<file path="config.mk">
export PLATFORM = asap7
export DESIGN_NAME = stage_fetch_flat
export DESIGN_NICKNAME = d
export VERILOG_FILES = /design/src/rtl/stage_fetch_if.sv /design/src/rtl/stage_fetch.sv /design/src/flat_wrapper.sv
export SDC_FILE = /design/constraint.sdc
export NUM_CORES = 1
export LEC_CHECK = 0
export BUFFER_PORTS_ARGS = -buffer_cell BUFx2_ASAP7_75t_R
export CAP_MARGIN = 25
export CORE_MARGIN = 1
export CORE_UTILIZATION = 57
export CORNER = TC
export CTS_CLUSTER_SIZE = 25
export DETAILED_ROUTE_END_ITERATION = 10
export HOLD_SLACK_MARGIN = 8.0
export PLACE_DENSITY = 0.82
export REMOVE_ABC_BUFFERS = 1
export SYNTH_ARGS = -nofsm -noshare
export SYNTH_HDL_FRONTEND = slang
export SYNTH_SLANG_ARGS = --single-unit
</file>
<file path="constraint.sdc">
# times in ps, capacitances in fF
create_clock -name clk -period 365 [get_ports clk]
set_input_delay 0 -clock clk [delete_from_list [all_inputs] [get_ports clk]]
set_output_delay 0 -clock clk [all_outputs]
set_load 1 [all_outputs]
</file>
<file path="src/rtl/stage_fetch_if.sv">
// Instruction-memory request/response bus between the fetch stage and imem.
// master: fetch side (drives req/addr); slave: memory side (drives ready/rvalid/rdata).
interface stage_fetch_if;
    logic        req;
    logic [31:0] addr;
    logic        ready;
    logic        rvalid;
    logic [31:0] rdata;

    modport master (output req, addr, input ready, rvalid, rdata);
    modport slave  (input req, addr, output ready, rvalid, rdata);
endinterface

</file>
<file path="src/rtl/stage_fetch.sv">
// stage_fetch: front pipeline stage feeding decode.
// Issues one outstanding sequential imem request at a time, buffers responses
// in a small FIFO, and flushes/refetches on a redirect from the mem stage.
// Optional feature macro: FETCH_ALIGN_CHECK_EN (halt on misaligned redirect).
module stage_fetch #(
    parameter logic [31:0] RESET_PC   = 32'h0000_0000,
    parameter int          FIFO_DEPTH = 2
) (
    input  logic               clk,
    input  logic               reset_n,
    stage_fetch_if.master      imem,
    input  logic               redirect,
    input  logic [31:0]        redirect_pc,
    input  logic               de_stall,
    output logic               de_valid,
    output logic [31:0]        de_insn,
    output logic [31:0]        de_pc,
    output logic               fe_misalign
);
    localparam int PTR_W = $clog2(FIFO_DEPTH);
    localparam logic [PTR_W:0] DEPTH_C = (PTR_W+1)'(FIFO_DEPTH);

    typedef struct packed {
        logic [31:0] pc;
        logic [31:0] insn;
    } fetch_entry_t;

    fetch_entry_t       fifo_mem [FIFO_DEPTH];
    logic [PTR_W-1:0]   rd_ptr;
    logic [PTR_W-1:0]   wr_ptr;
    logic [PTR_W:0]     count;
    logic [31:0]        pc;
    logic [31:0]        inflight_pc;
    logic               outstanding;
    logic               discard;
    logic               halted;

    logic               accept;
    logic               resp;
    logic               push;
    logic               pop;

    // Request only with no response pending, room in the buffer and not halted.
    assign imem.req  = reset_n & ~outstanding & (count < DEPTH_C) & ~halted;
    assign imem.addr = pc;

    assign accept   = imem.req & imem.ready;
    assign resp     = imem.rvalid & outstanding;
    assign push     = resp & ~discard & ~redirect;
    assign pop      = de_valid & ~de_stall & ~redirect;

    assign de_valid = (count != '0);
    assign de_insn  = fifo_mem[rd_ptr].insn;
    assign de_pc    = fifo_mem[rd_ptr].pc;

    // Fetch control: PC, outstanding/discard tracking and FIFO pointers.
    // NOTE: sequential state uses non-blocking assignments so every register
    // sees the pre-edge values of its neighbours.
    always_ff @(posedge clk) begin
        if (!reset_n) begin
            pc          <= RESET_PC;
            inflight_pc <= RESET_PC;
            outstanding <= 1'b0;
            discard     <= 1'b0;
            rd_ptr      <= '0;
            wr_ptr      <= '0;
            count       <= '0;
        end else if (redirect) begin
            pc     <= {redirect_pc[31:2], 2'b00};
            rd_ptr <= '0;
            wr_ptr <= '0;
            count  <= '0;
            // A request that is or becomes in flight must have its response dropped.
            if (accept || (outstanding && !imem.rvalid)) begin
                outstanding <= 1'b1;
                discard     <= 1'b1;
            end else begin
                outstanding <= 1'b0;
                discard     <= 1'b0;
            end
        end else begin
            if (accept) begin
                outstanding <= 1'b1;
                inflight_pc <= pc;
                pc          <= pc + 32'd4;
            end else if (resp) begin
                outstanding <= 1'b0;
                discard     <= 1'b0;
            end
            if (push) wr_ptr <= wr_ptr + 1'b1;
            if (pop)  rd_ptr <= rd_ptr + 1'b1;
            case ({push, pop})
                2'b10:   count <= count + 1'b1;
                2'b01:   count <= count - 1'b1;
                default: count <= count;
            endcase
        end
    end

    // Instruction buffer storage written on push.
    // NOTE: the data array has no reset; validity comes solely from count.
    always_ff @(posedge clk) begin
        if (push) begin
            fifo_mem[wr_ptr] <= '{pc: inflight_pc, insn: imem.rdata};
        end
    end

`ifdef FETCH_ALIGN_CHECK_EN
    // Halt on a misaligned redirect; any aligned redirect clears it.
    always_ff @(posedge clk) begin
        if (!reset_n) begin
            halted <= 1'b0;
        end else if (redirect) begin
            halted <= (redirect_pc[1:0] != 2'b00);
        end
    end
`else
    logic unused_redirect_low;
    assign halted              = 1'b0;
    assign unused_redirect_low = ^redirect_pc[1:0];
`endif

    assign fe_misalign = halted;

endmodule

</file>
<file path="src/flat_wrapper.sv">
// flat-port wrapper written by rule: the top's interface ports become plain ports
module stage_fetch_flat 
#(
    parameter logic [31:0] RESET_PC   = 32'h0000_0000,
    parameter int          FIFO_DEPTH = 2
)
  (clk, reset_n, redirect, redirect_pc, de_stall, de_valid, de_insn, de_pc, fe_misalign, imem_req, imem_addr, imem_ready, imem_rvalid, imem_rdata);
  stage_fetch_if imem_i ();
  input  logic clk;
  input  logic reset_n;
  input  logic redirect;
  input  logic [31:0] redirect_pc;
  input  logic de_stall;
  output logic de_valid;
  output logic [31:0] de_insn;
  output logic [31:0] de_pc;
  output logic fe_misalign;
  output wire logic [$bits(imem_i.req)-1:0] imem_req;
  output wire logic [$bits(imem_i.addr)-1:0] imem_addr;
  input wire logic [$bits(imem_i.ready)-1:0] imem_ready;
  input wire logic [$bits(imem_i.rvalid)-1:0] imem_rvalid;
  input wire logic [$bits(imem_i.rdata)-1:0] imem_rdata;
  assign imem_req = imem_i.req;
  assign imem_addr = imem_i.addr;
  assign imem_i.ready = imem_ready;
  assign imem_i.rvalid = imem_rvalid;
  assign imem_i.rdata = imem_rdata;
  stage_fetch #(.RESET_PC(RESET_PC), .FIFO_DEPTH(FIFO_DEPTH)) u_core (.clk(clk), .reset_n(reset_n), .imem(imem_i), .redirect(redirect), .redirect_pc(redirect_pc), .de_stall(de_stall), .de_valid(de_valid), .de_insn(de_insn), .de_pc(de_pc), .fe_misalign(fe_misalign));
endmodule
</file>
Word level (Yosys, flattened, before mapping)
Memories as Yosys holds them, arrays and structs flattened. A register that Yosys moved wholly into a read port is not among the register bits.
Cells that the tools add are included.
- equal/unequal tests: 3
- multiplexer cells: 13
- bitwise gates (word level): 13
- order comparisons: 1
- reductions and logical operators: 11
- $add $sub $neg: 5
- operator list (kind ; number):
    32-bit two-way mux ; 2
    32-bit by 3-bit adder with 32-bit output, second input constant ; 1
    1-bit two-way mux ; 10
    1-bit AND ; 8
    2-bit nonzero test ; 4
    1-bit NOT ; 5
    2-bit case mux with 2 select lines ; 1
    2-bit AND reduction ; 2
    3-bit nonzero test ; 1
    1-bit adder, second input constant ; 2
    2-bit by 1-bit adder with 2-bit output, second input constant ; 1
    2-bit by 1-bit equality test with 1-bit output, second input constant ; 1
    2-bit equality test, second input constant ; 1
    2-bit less-than comparator, second input constant ; 1
    2-bit != test, second input constant ; 1
    2-bit OR reduction ; 1
    2-bit by 1-bit subtractor with 2-bit output, second input constant ; 1
    1-bit logical AND ; 1
    1-bit zero test ; 1
    1-bit logical OR ; 1
- memories kept: 1
- register bits after elaboration: 70
- output and inout bits: 99
- RAM bits: 128
- memories (memory ; words ; width ; rd ports ; clocked after memory_dff ; wr ports ; line ; RTL):
    u_core.fifo_mem ; 2 ; 64 ; 1 ; 1 ; 1 ; stage_fetch.sv:28 ; fetch_entry_t fifo_mem [FIFO_DEPTH];

Logic depth before layout (Yosys ltp)
Gate-level depths: netlist of run 1.
- depth in word-level cells: 7
- depth in mapped cells: 7

Worst setup path after synthesis of run 1
Ideal clock, no wire load.
- path kind: reg-to-reg
- start point: register u_core.pc[5], in the netlist u_core.imem.addr[5]
- end point: register u_core.pc[31], in the netlist u_core.imem.addr[31]
- setup time: 6.3 ps
- slack: 89.3 ps
- stages on the path, launching flop included: 6
- clock period less this slack: 275.7 ps
- data arrival time: 269.4 ps
- path through: DFFHQNx1 > OR5x1 > OR5x1 > BUFx3 > OR5x1 > AO32x1
- longest elaborated chain between the ends: 3
- ends and longest elaborated chain (element ; line ; RTL):
    start, declared ; stage_fetch.sv:32 ; logic [31:0] pc;
    start signal, assigned ; stage_fetch.sv:69 ; pc <= {redirect_pc[31:2], 2'b00};
    start signal, assigned ; stage_fetch.sv:85 ; pc <= pc + 32'd4;
    32-bit by 3-bit adder with 32-bit output ; stage_fetch.sv:85 ;
    32-bit two-way mux ; stage_fetch.sv:82 ; if (accept) begin
    32-bit two-way mux ; stage_fetch.sv:68 ; end else if (redirect) begin
No other way between the ends. The select of a mux whose other input is x is not followed.
A chain may end at the register's enable or synchronous reset.

Worst setup path in the final report of run 1
- start point: register u_core.pc[2], in the netlist u_core.imem.addr[2]
- end point: register u_core.pc[11], in the netlist u_core.imem.addr[11]
The elaborated chain is that of the path after synthesis.

==> results.sh, run 1 <==
export IMPL_htreeDepth=4
export IMPL_fp_coreArea_um2=231.1
export IMPL_tightest_slew_ps=137.6
export IMPL_netlist_instances=1076
export IMPL_drtIter0Drc=320
export IMPL_cts_setup_buffers=0
export IMPL_r2r_end="u_core.imem.addr[11]"
export IMPL_relSlewSlack_pct=57.01
export IMPL_utilization_pct=74.57
export IMPL_grt_max_degree=60
export IMPL_drv_cap=0
export IMPL_dpl_hpwl_um=1830
export IMPL_cp_slowest_cell="OR5x1"
export IMPL_worstHoldEndpoint="u_core.imem.addr[18]"
export IMPL_end_kind="flip-flop"
export IMPL_synth_warnings=1
export IMPL_clk_latency_ps=89
export IMPL_synth_top_cell_area_share_pct=41.59
export IMPL_finalCriticalPeriod_ps=348.5
export IMPL_area_delta_synth_final_pct=28.67
export IMPL_setup_slack_ps=16.49
export IMPL_drt_wl_total_um=3088
export IMPL_num_vias=11035
export IMPL_dieHeight_um=17.33
export IMPL_yosys_area_top_type="DFFHQNx1"
export IMPL_drc_errors=0
export IMPL_p_leak_uw=0.1578
export IMPL_synth_async_reset_ratio_pct=0
export IMPL_synthFlopType="DFFHQNx1"
export IMPL_rsz0062_at_grt="no"
export IMPL_clock_power_share_pct=28.2
export IMPL_setup_viol=0
export IMPL_cp_start_kind="flip-flop"
export IMPL_p_per_area_mw_per_mm2=11120
export IMPL_cts_tree="built"
export IMPL_gp_congestion=0.5683
export IMPL_std_cell_rows=56
export IMPL_fin_skew_ps=9.234
export IMPL_r2r_start="u_core.imem.addr[2]"
export IMPL_vias_per_cell=6.863
export IMPL_synth_most_common_cell="DFFHQNx1"
export IMPL_grt_remaining_overflow=0
export IMPL_antenna_left=0
export IMPL_power_frac_seq_pct=44.9
export IMPL_hold_buffers=266
export IMPL_ctsResizeCount=0
export IMPL_synth_area_leaders="DFFHQNx1 (42%), OA21x2 (9.5%), NAND2x1 (8.9%)"
export IMPL_critical_path_required_ps=446
export IMPL_cts_buffer_depth=2
export IMPL_path_max_fanout=9
export IMPL_antennaDiodeCount=0
export IMPL_fmax_mhz=2869
export IMPL_drv_slew=0
export IMPL_max_vdd_ir_drop_v=0.004599
export IMPL_port_buffers=161
export IMPL_synth_area_per_cell_um2=0.1245
export IMPL_p_switching_uw=517.5
export IMPL_dieArea_um2=300.2
export IMPL_grt_usage_pct=12.08
export IMPL_power_frac_comb_pct=26.9
export IMPL_p_int_uw=1399
export IMPL_grt_pass1_wl_um=4806
export IMPL_synth_cell_area_um2=133.9
export IMPL_min_path_cells=6
export IMPL_grt_pass1_vias=10117
export IMPL_cts_buffers=17
export IMPL_ioPinCount=169
export IMPL_status="finished clean"
export IMPL_cp_top_family="simple AND/OR/NAND/NOR gates"
export IMPL_reg2regPathDepth=7
export IMPL_nets=1553
export IMPL_die_x_um=17.33
export IMPL_min_from="redirect_pc[18]"
export IMPL_drive_gt1_share_pct=50.33
export IMPL_first_pass_iters=4
export IMPL_path_cells="OR5x1 -> BUFx3 -> OR5x1 -> AO22x1 -> BUFx2 -> OA21x2 -> BUFx2"
export IMPL_hp_class="input pin to flip-flop"
export IMPL_crit_arrival_ps=429
export IMPL_hold_violations=0
export IMPL_fin_crit_sh_pct=95.48
export IMPL_root_buffer="BUFx4"
export IMPL_yosys_top_cells_count="DFFHQNx1 (191), NAND2x1 (137), OA21x2 (125), INVx1 (120), BUFx2 (88)"
export IMPL_swShare_pct=27.01
export IMPL_start_util_pct=57.96
export IMPL_crit_type="flip-flop to flip-flop"
export IMPL_regToRegSetupSlack_ps=16
export IMPL_clk_pin_slew_ps=19
export IMPL_synth_seq_cells=191
export IMPL_yosysUniqueCellTypes=29
export IMPL_routedWlPerCell_um=1.920
export IMPL_path_buf_inv=3
export IMPL_place_ws_ps=54.56
export IMPL_cts_sinks=191
export IMPL_critPathMaxStageDelay_ps=77
export IMPL_synth_seq_area_share_pct=41.59
[layer usage]
layer	wire length, um	global-route usage (%)
M2	1109	27.59
M3	1571	25.10
M4	334	3.568
M5	72	2.537
M6	0	0
M7	0	0
[worst max path at each step]
stage,start,end,slack (ps),depth (start not counted)
CTS,u_core.imem.addr[2],u_core.imem.addr[31],30,5
detailed placement,u_core.imem.addr[2],u_core.imem.addr[31],55,4
finish,u_core.imem.addr[2],u_core.imem.addr[11],16,7
floorplan,flip-flop,de_insn[0],-166,1
global placement,u_core.imem.addr[2],u_core.imem.addr[31],59,4
global route,u_core.imem.addr[2],u_core.imem.addr[11],13,7
[logic make-up (layout without fill, tap and decap cells)]
| kind of cell | Yosys count | after routing | share of synthesized area [%] |
|---|---|---|---|
| XOR/XNOR | 5 | 5 | 0.5988 |
| flip-flops | 191 | 191 | 41.59 |
| other | 1 | 5 | 0.03266 |
| AO/OA/AOI/OAI | 289 | 289 | 23.18 |
| AND/OR/NAND/NOR | 379 | 379 | 25.69 |
| buffers and inverters | 211 | 627 | 8.906 |
[power by group through the flow]
stage	clock [uW]	combinational, uW	sequential, uW
2_1_floorplan	0	301	874
3_3_place_gp	0	421	879
3_5_place_dp	0	424	881
4_1_cts	544	503	859
5_1_grt	561	539	864
6_report	541	515	860
[per-stage QoR]
stage	TNS, ps	instances	cell area [um2]	hold WS, ps	total power [uW]
2_1_floorplan	-23288	989	127.4	3.090	1175
3_3_place_gp	0	1285	144.9	26.17	1300
3_5_place_dp	0	1285	144.9	25.84	1305
4_1_cts	0	1583	170.5	-38.48	1905
5_1_grt	0	1608	172.3	8.173	1965
6_report	0	1608	172.3	8.996	1916
[layout make-up]
class / instances / area [um2]
flip-flops and latches: 191 / 55.72
clock inverters: 9 / 1.385
repair buffers: 475 / 35.37
well taps: 112 / 3.266
fillers: 1070 / 58.76
multi-input cells: 673 / 66.25
clock buffers: 23 / 4.841
tie cells: 5 / 0.2187
inverters: 120 / 5.249
[cells in the final DEF (no fill, tap or decap), types with 7 or more instances in the layout]
master | Yosys | final
NOR2x1 | 60 | 60
OR3x1 | 20 | 20
OR4x1 | 26 | 26
OAI21x1 | 8 | 8
AND2x2 | 69 | 69
OR5x1 | 9 | 9
AO221x1 | 11 | 11
INVx1 | 120 | 120
BUFx10 | 0 | 20
OR2x2 | 10 | 10
DFFHQNx1 | 191 | 190
OA211x2 | 32 | 32
AO32x1 | 8 | 8
NAND2x1 | 137 | 137
AND4x1 | 7 | 7
BUFx2 | 88 | 453
AND3x1 | 31 | 31
AOI21x1 | 18 | 18
AO22x1 | 10 | 10
AO21x1 | 69 | 69
BUFx3 | 3 | 18
OA21x2 | 125 | 125
[state kept, by name, summed over array words and instances (netlist names), named ones only]
| name | flops |
|---|---|
| u_core.discard | 1 |
| u_core.rd_ptr | 1 |
| u_core.inflight_pc | 30 |
| u_core.imem.addr | 30 |
| u_core.outstanding | 1 |
| u_core.wr_ptr | 1 |
| u_core.count | 2 |
| u_core.fifo_mem | 124 |
[worst register-to-register path: stages, from the launching register on]
cell      delay, ps
DFFHQNx1         72
OR5x1            78
BUFx3            41
OR5x1            56
AO22x1           32
BUFx2            19
OA21x2           23
BUFx2            18
(Power assumes the default switching activity.)
==> run 2: changes to the inputs <==
--- a/config.mk
+++ b/config.mk
@@ -14,7 +14,6 @@
 export DETAILED_ROUTE_END_ITERATION = 10
 export HOLD_SLACK_MARGIN = 8.0
 export PLACE_DENSITY = 0.82
-export REMOVE_ABC_BUFFERS = 1
 export SYNTH_ARGS = -nofsm -noshare
 export SYNTH_HDL_FRONTEND = slang
 export SYNTH_SLANG_ARGS = --single-unit
==> run 2 against run 1 <==
  * Register-to-register slack better by 2 ps
  * Die area stayed put
  * Sequential power barely moved
  * Critical path type unchanged
  * Highest routed layer unchanged
==> results.sh, run 2 (synthesis results as in run 1) <==
export IMPL_clk_latency_ps=89
export IMPL_critical_path_required_ps=445
export IMPL_drc_errors=0
export IMPL_grt_pass1_vias=10026
export IMPL_setup_viol=0
export IMPL_routedWlPerCell_um=1.920
export IMPL_rsz0062_at_grt="no"
export IMPL_fin_skew_ps=9.151
export IMPL_cts_buffer_depth=2
export IMPL_max_vdd_ir_drop_v=0.004638
export IMPL_dpl_hpwl_um=1802
export IMPL_fp_coreArea_um2=231.1
export IMPL_regMostFlops="u_core.fifo_mem"
export IMPL_grt_remaining_overflow=0
export IMPL_htreeDepth=4
export IMPL_port_buffers=161
export IMPL_utilization_pct=74.85
export IMPL_cp_startpoint="u_core.outstanding"
export IMPL_final_area_um2=172.9
export IMPL_drtIter0Drc=275
export IMPL_dieHeight_um=17.33
export IMPL_status="finished clean"
export IMPL_p_int_uw=1418
export IMPL_grt_pass1_wl_um=4791
export IMPL_grt_max_degree=93
export IMPL_fin_total_pwr_uw=1934
export IMPL_place_area_um2=144.4
export IMPL_crit_arrival_ps=427
export IMPL_regToRegSetupSlack_ps=18
export IMPL_root_buffer="BUFx4"
export IMPL_cts_tree="built"
export IMPL_ff_latch_area_um2=55.72
export IMPL_swShare_pct=26.67
export IMPL_final_cell_mix="BUFx2 (462), DFFHQNx1 (190), NAND2x1 (137), OA21x2 (125), INVx1 (120)"
export IMPL_p_switching_uw=515.7
export IMPL_hold_buffers=266
export IMPL_layout_commonest_cell="BUFx2"
export IMPL_clock_power_share_pct=28.8
export IMPL_antenna_left=0
export IMPL_finalCriticalPeriod_ps=346.9
export IMPL_drv_slew=0
export IMPL_area_delta_synth_final_pct=29.15
export IMPL_fmax_mhz=2883
export IMPL_tightest_slew_ps=218.2
export IMPL_fin_crit_sh_pct=95.03
export IMPL_ctsResizeCount=0
export IMPL_ioPinCount=169
export IMPL_largest_reg_flops=124
export IMPL_num_fill_cells=1029
export IMPL_vias_per_cell=6.837
export IMPL_gp_congestion=0.5420
export IMPL_drv_cap=0
export IMPL_reg2regPathDepth=6
export IMPL_cts_setup_buffers=0
export IMPL_num_vias=11014
export IMPL_power_frac_comb_pct=26.8
export IMPL_drive_gt1_share_pct=50.43
export IMPL_cts_buffers=17
export IMPL_grt_usage_pct=12.07
export IMPL_p_leak_uw=0.1581
export IMPL_crit_type="flip-flop to flip-flop"
export IMPL_start_util_pct=57.96
export IMPL_p_per_area_mw_per_mm2=11180
export IMPL_clk_pin_slew_ps=19
export IMPL_endpoint="u_core.fifo_mem[0][25]"
export IMPL_hold_worst_slack_ps=11.87
export IMPL_power_frac_seq_pct=44.4
export IMPL_antennaDiodeCount=0
export IMPL_path_max_fanout=79
export IMPL_setup_tns_ps=0
export IMPL_r2r_start="u_core.outstanding"
export IMPL_r2r_end="u_core.fifo_mem[0][25]"
export IMPL_cts_sinks=191
export IMPL_hold_violations=0
export IMPL_cp_start_kind="flip-flop"
export IMPL_multi_input_area_um2=66.25
export IMPL_dieArea_um2=300.2
export IMPL_std_cell_rows=56
export IMPL_nets=1556
export IMPL_hp_class="input pin to flip-flop"
export IMPL_first_pass_iters=4
export IMPL_relSlewSlack_pct=31.80
export IMPL_die_x_um=17.33
export IMPL_end_kind="flip-flop"
export IMPL_drt_wl_total_um=3093
## run 2: cell types whose count changed in the layout (fill, tap and decap cells not counted), sizes merged
cell,previous run,this run
INV,127,125
BUF,498,502
CKINVDC,2,3
## run 2: power by group through the flow
stage / clock [uW] / sequential [uW] / combinational [uW]
detailed placement: 0 / 880 / 428
floorplan: 0 / 868 / 318
CTS: 559 / 858 / 506
global placement: 0 / 879 / 424
finish: 557 / 859 / 518
global route: 577 / 864 / 542
## run 2: worst min-delay path by stage
stage	start	endpoint	slack (ps)	depth (start not counted)
2_1_floorplan	redirect_pc[4]	u_core.imem.addr[4]	7	2
6_report	redirect_pc[5]	u_core.imem.addr[5]	12	6
4_1_cts	redirect_pc[21]	u_core.imem.addr[21]	-41	3
3_5_place_dp	redirect_pc[4]	u_core.imem.addr[4]	26	3
3_3_place_gp	imem_rdata[20]	u_core.fifo_mem[0][20]	26	2
5_1_grt	redirect_pc[5]	u_core.imem.addr[5]	9	6
## run 2: cell type report
cell class / count / area share, %
well taps: 112 / 1.888
flip-flops and latches: 191 / 32.22
inverters: 120 / 3.035
clock buffers: 24 / 2.976
multi-input cells: 673 / 38.31
tie cells: 5 / 0.1265
clock inverters: 8 / 0.9105
repair buffers: 478 / 20.54
## run 2: worst max-delay path: stages, from the launching register on
cell and delay [ps]:
DFFHQNx1 82, INVx1 36, AND5x1 47, BUFx10 31, NOR2x1 29, AO21x1 27, BUFx2 20
## run 2: metrics by stage
| stage | setup slack, ps | std cells |
|---|---|---|
| after floorplan | 89.28 | 1080 |
| after global placement | 53.04 | 1280 |
| after detailed placement | 48.39 | 1280 |
| after CTS | 29.11 | 1578 |
| after global routing | 12.77 | 1611 |
| final | 18.13 | 1611 |
## run 2: metal layers
metal / global-route usage, % / part of all wire (%) / wire length, um
M2: 27.82 / 36 / 1117
M6: 0 / 0 / 0
M4: 2.893 / 10 / 322
M3: 25.33 / 51 / 1562
M7: 0 / 0 / 0
M5: 2.617 / 2.9 / 90
==> run 3: changes to the inputs <==
--- a/config.mk
+++ b/config.mk
@@ -7,13 +7,16 @@
 export LEC_CHECK = 0
 export BUFFER_PORTS_ARGS = -buffer_cell BUFx2_ASAP7_75t_R
 export CAP_MARGIN = 25
+export CELL_PAD_IN_SITES_DETAIL_PLACEMENT = 0
+export CELL_PAD_IN_SITES_GLOBAL_PLACEMENT = 1
 export CORE_MARGIN = 1
-export CORE_UTILIZATION = 57
+export CORE_UTILIZATION = 45
 export CORNER = TC
+export CTS_CLUSTER_DIAMETER = 20
 export CTS_CLUSTER_SIZE = 25
 export DETAILED_ROUTE_END_ITERATION = 10
 export HOLD_SLACK_MARGIN = 8.0
-export PLACE_DENSITY = 0.82
+export PLACE_DENSITY_LB_ADDON = 0.1
 export SYNTH_ARGS = -nofsm -noshare
 export SYNTH_HDL_FRONTEND = slang
 export SYNTH_SLANG_ARGS = --single-unit
==> run 3 against run 2 <==
  * Wire length fell by 3.1%
  * Cell area is 0.37% higher
  * Clock skew fell by 1.9 ps
  * Global-route usage is 2.3 points lower
  * Total power is 0.93% lower
  * Worst setup slack lost 3.1 ps
  * Hold slack better by 0.35 ps
  * Register-to-register slack worse by 3 ps
  * Highest routed layer unchanged
==> results.sh, run 3 (synthesis results as in run 1) <==
export IMPL_status="finished clean"
export IMPL_fin_cells=1631
export IMPL_hp_class="input pin to flip-flop"
export IMPL_grt_usage_pct=9.795
export IMPL_min_path_cells=7
export IMPL_grt_remaining_overflow=0
export IMPL_cp_slowest_cell="OR4x1"
export IMPL_relSlewSlack_pct=56.45
export IMPL_grt_pass1_wl_um=4707
export IMPL_rsz0062_at_grt="no"
export IMPL_ff_latch_area_um2=55.72
export IMPL_drive_gt1_share_pct=50.63
export IMPL_fp_coreArea_um2=292.1
export IMPL_min_from="redirect_pc[12]"
export IMPL_htreeDepth=4
export IMPL_antenna_left=0
export IMPL_tightest_slew_ps=139.4
export IMPL_place_ws_ps=42.15
export IMPL_path_cells="OR5x1 -> BUFx3 -> OR4x1 -> OA21x2 -> AO221x1 -> BUFx2"
export IMPL_antennaDiodeCount=0
export IMPL_start_util_pct=45.85
export IMPL_dpl_hpwl_um=1975
export IMPL_p_per_area_mw_per_mm2=11040
export IMPL_drv_slew=0
export IMPL_regToRegSetupSlack_ps=15
export IMPL_nets=1562
export IMPL_dieHeight_um=19.25
export IMPL_end_kind="flip-flop"
export IMPL_grt_pass1_vias=9884
export IMPL_critPathMaxStageDelay_ps=78
export IMPL_die_x_um=19.25
export IMPL_first_pass_iters=4
export IMPL_final_cell_mix="BUFx2 (457), DFFHQNx1 (190), NAND2x1 (137), OA21x2 (125), INVx1 (120)"
export IMPL_num_fill_cells=1684
export IMPL_dp_cells=1303
export IMPL_layout_commonest_cell="BUFx2"
export IMPL_wl_m3_um=1467
export IMPL_path_max_fanout=12
export IMPL_critical_path_required_ps=444
export IMPL_wirelength_m2_um=1221
export IMPL_drtIter0Drc=222
export IMPL_largest_reg_flops=124
export IMPL_p_leak_uw=0.1597
export IMPL_dieArea_um2=370.6
export IMPL_cts_tree="built"
export IMPL_cts_sinks=191
export IMPL_utilization_pct=59.43
export IMPL_crit_arrival_ps=429
export IMPL_cp_start_kind="flip-flop"
export IMPL_worstHoldEndpoint="u_core.imem.addr[12]"
export IMPL_clk_pin_slew_ps=19
export IMPL_setup_viol=0
export IMPL_ctsResizeCount=0
export IMPL_num_vias=10546
export IMPL_cts_buffers=17
export IMPL_grt_max_degree=60
export IMPL_reg2regPathDepth=6
export IMPL_routedWlPerCell_um=1.838
export IMPL_crit_type="flip-flop to flip-flop"
export IMPL_port_buffers=161
export IMPL_vias_per_cell=6.466
export IMPL_r2r_start="u_core.imem.addr[5]"
export IMPL_multi_input_area_um2=66.25
export IMPL_max_vdd_ir_drop_v=0.004756
export IMPL_setup_slack_ps=14.99
export IMPL_cts_buffer_depth=2
export IMPL_area_delta_synth_final_pct=29.62
export IMPL_fin_crit_sh_pct=95.89
export IMPL_hold_worst_slack_ps=12.22
export IMPL_finalCriticalPeriod_ps=350.0
export IMPL_drv_cap=0
export IMPL_ioPinCount=169
export IMPL_root_buffer="BUFx4"
export IMPL_fin_skew_ps=7.294
export IMPL_regMostFlops="u_core.fifo_mem"
export IMPL_drt_wl_total_um=2997
export IMPL_clk_latency_ps=87
export IMPL_setup_tns_ps=0
export IMPL_fmax_mhz=2857
export IMPL_gp_congestion=0.5473
export IMPL_std_cell_rows=63
export IMPL_drc_errors=0
export IMPL_wl_m4_um=230
export IMPL_r2r_end="u_core.imem.addr[18]"
export IMPL_hold_violations=0
## run 3: changes by cell type in the layout (fill, tap and decap cells not counted)
cell / change
BUFx6f: +4
CKINVDCx6p67: -2
BUFx3: +5
INVx6: -3
BUFx4f: +3
BUFx10: +2
INVx5: +3
BUFx24: -1
BUFx2: -5
## run 3: report_power, final
group          switching (uW)  internal (uW)  total (uW)
clock                     236            310         546
sequential               77.6            779         857
combinational             183            329         513
## run 3: what timing repair did
item                      4_1_cts  5_1_grt
hold buffers                  269       27
hold endpoints to repair      137       54
setup buffers                   0        0
## run 3: worst max-delay path by stage
stage | from | end | slack (ps) | cells past startpoint
floorplan | u_core.imem.addr[5] | u_core.imem.addr[31] | 89 | 5
global placement | u_core.imem.addr[5] | u_core.imem.addr[17] | 45 | 5
detailed placement | u_core.imem.addr[5] | u_core.imem.addr[17] | 42 | 5
CTS | u_core.imem.addr[5] | u_core.imem.addr[17] | 19 | 6
global route | flip-flop | de_insn[11] | 7 | 4
finish | u_core.imem.addr[5] | u_core.imem.addr[18] | 15 | 6
## run 3: critical path, delay by kind of cell (launching register included)
| family | cells | cell delay (ps) |
|---|---|---|
| compound gates | 2 | 72 |
| flops | 1 | 67 |
| simple gates | 2 | 144 |
| buf+inv | 2 | 57 |
## run 3: layout make-up
class                           instances  share of cell area (%)
Tap cell                              126                   2.117
Clock buffer                           26                   3.066
Tie cell                                5                  0.1260
Timing Repair Buffer                  484                   20.92
Multi-Input combinational cell        673                   38.17
Inverter                              120                   3.024
Clock inverter                          6                  0.4788
Sequential cell                       191                   32.10
## run 3: metrics by stage
| step | total power, uW | instance area [um2] |
|---|---|---|
| 6_report | 1916 | 173.6 |
| 5_1_grt | 1970 | 173.6 |
| 4_1_cts | 1919 | 171.6 |
| 3_5_place_dp | 1310 | 145.9 |
| 3_3_place_gp | 1308 | 145.9 |
| 2_1_floorplan | 1186 | 134.1 |
## run 3: metal layers
layer  vias to the layer above  global-route usage (%)  part of all wire [%]
M7                           -                       0                     0
M6                           0                       0                     0
M5                           0                   2.032                   2.6
M4                          92                   2.616                   7.7
M3                         473                   20.57                    49
M2                        5586                   22.25                    41
M1                        4395                       -                     -
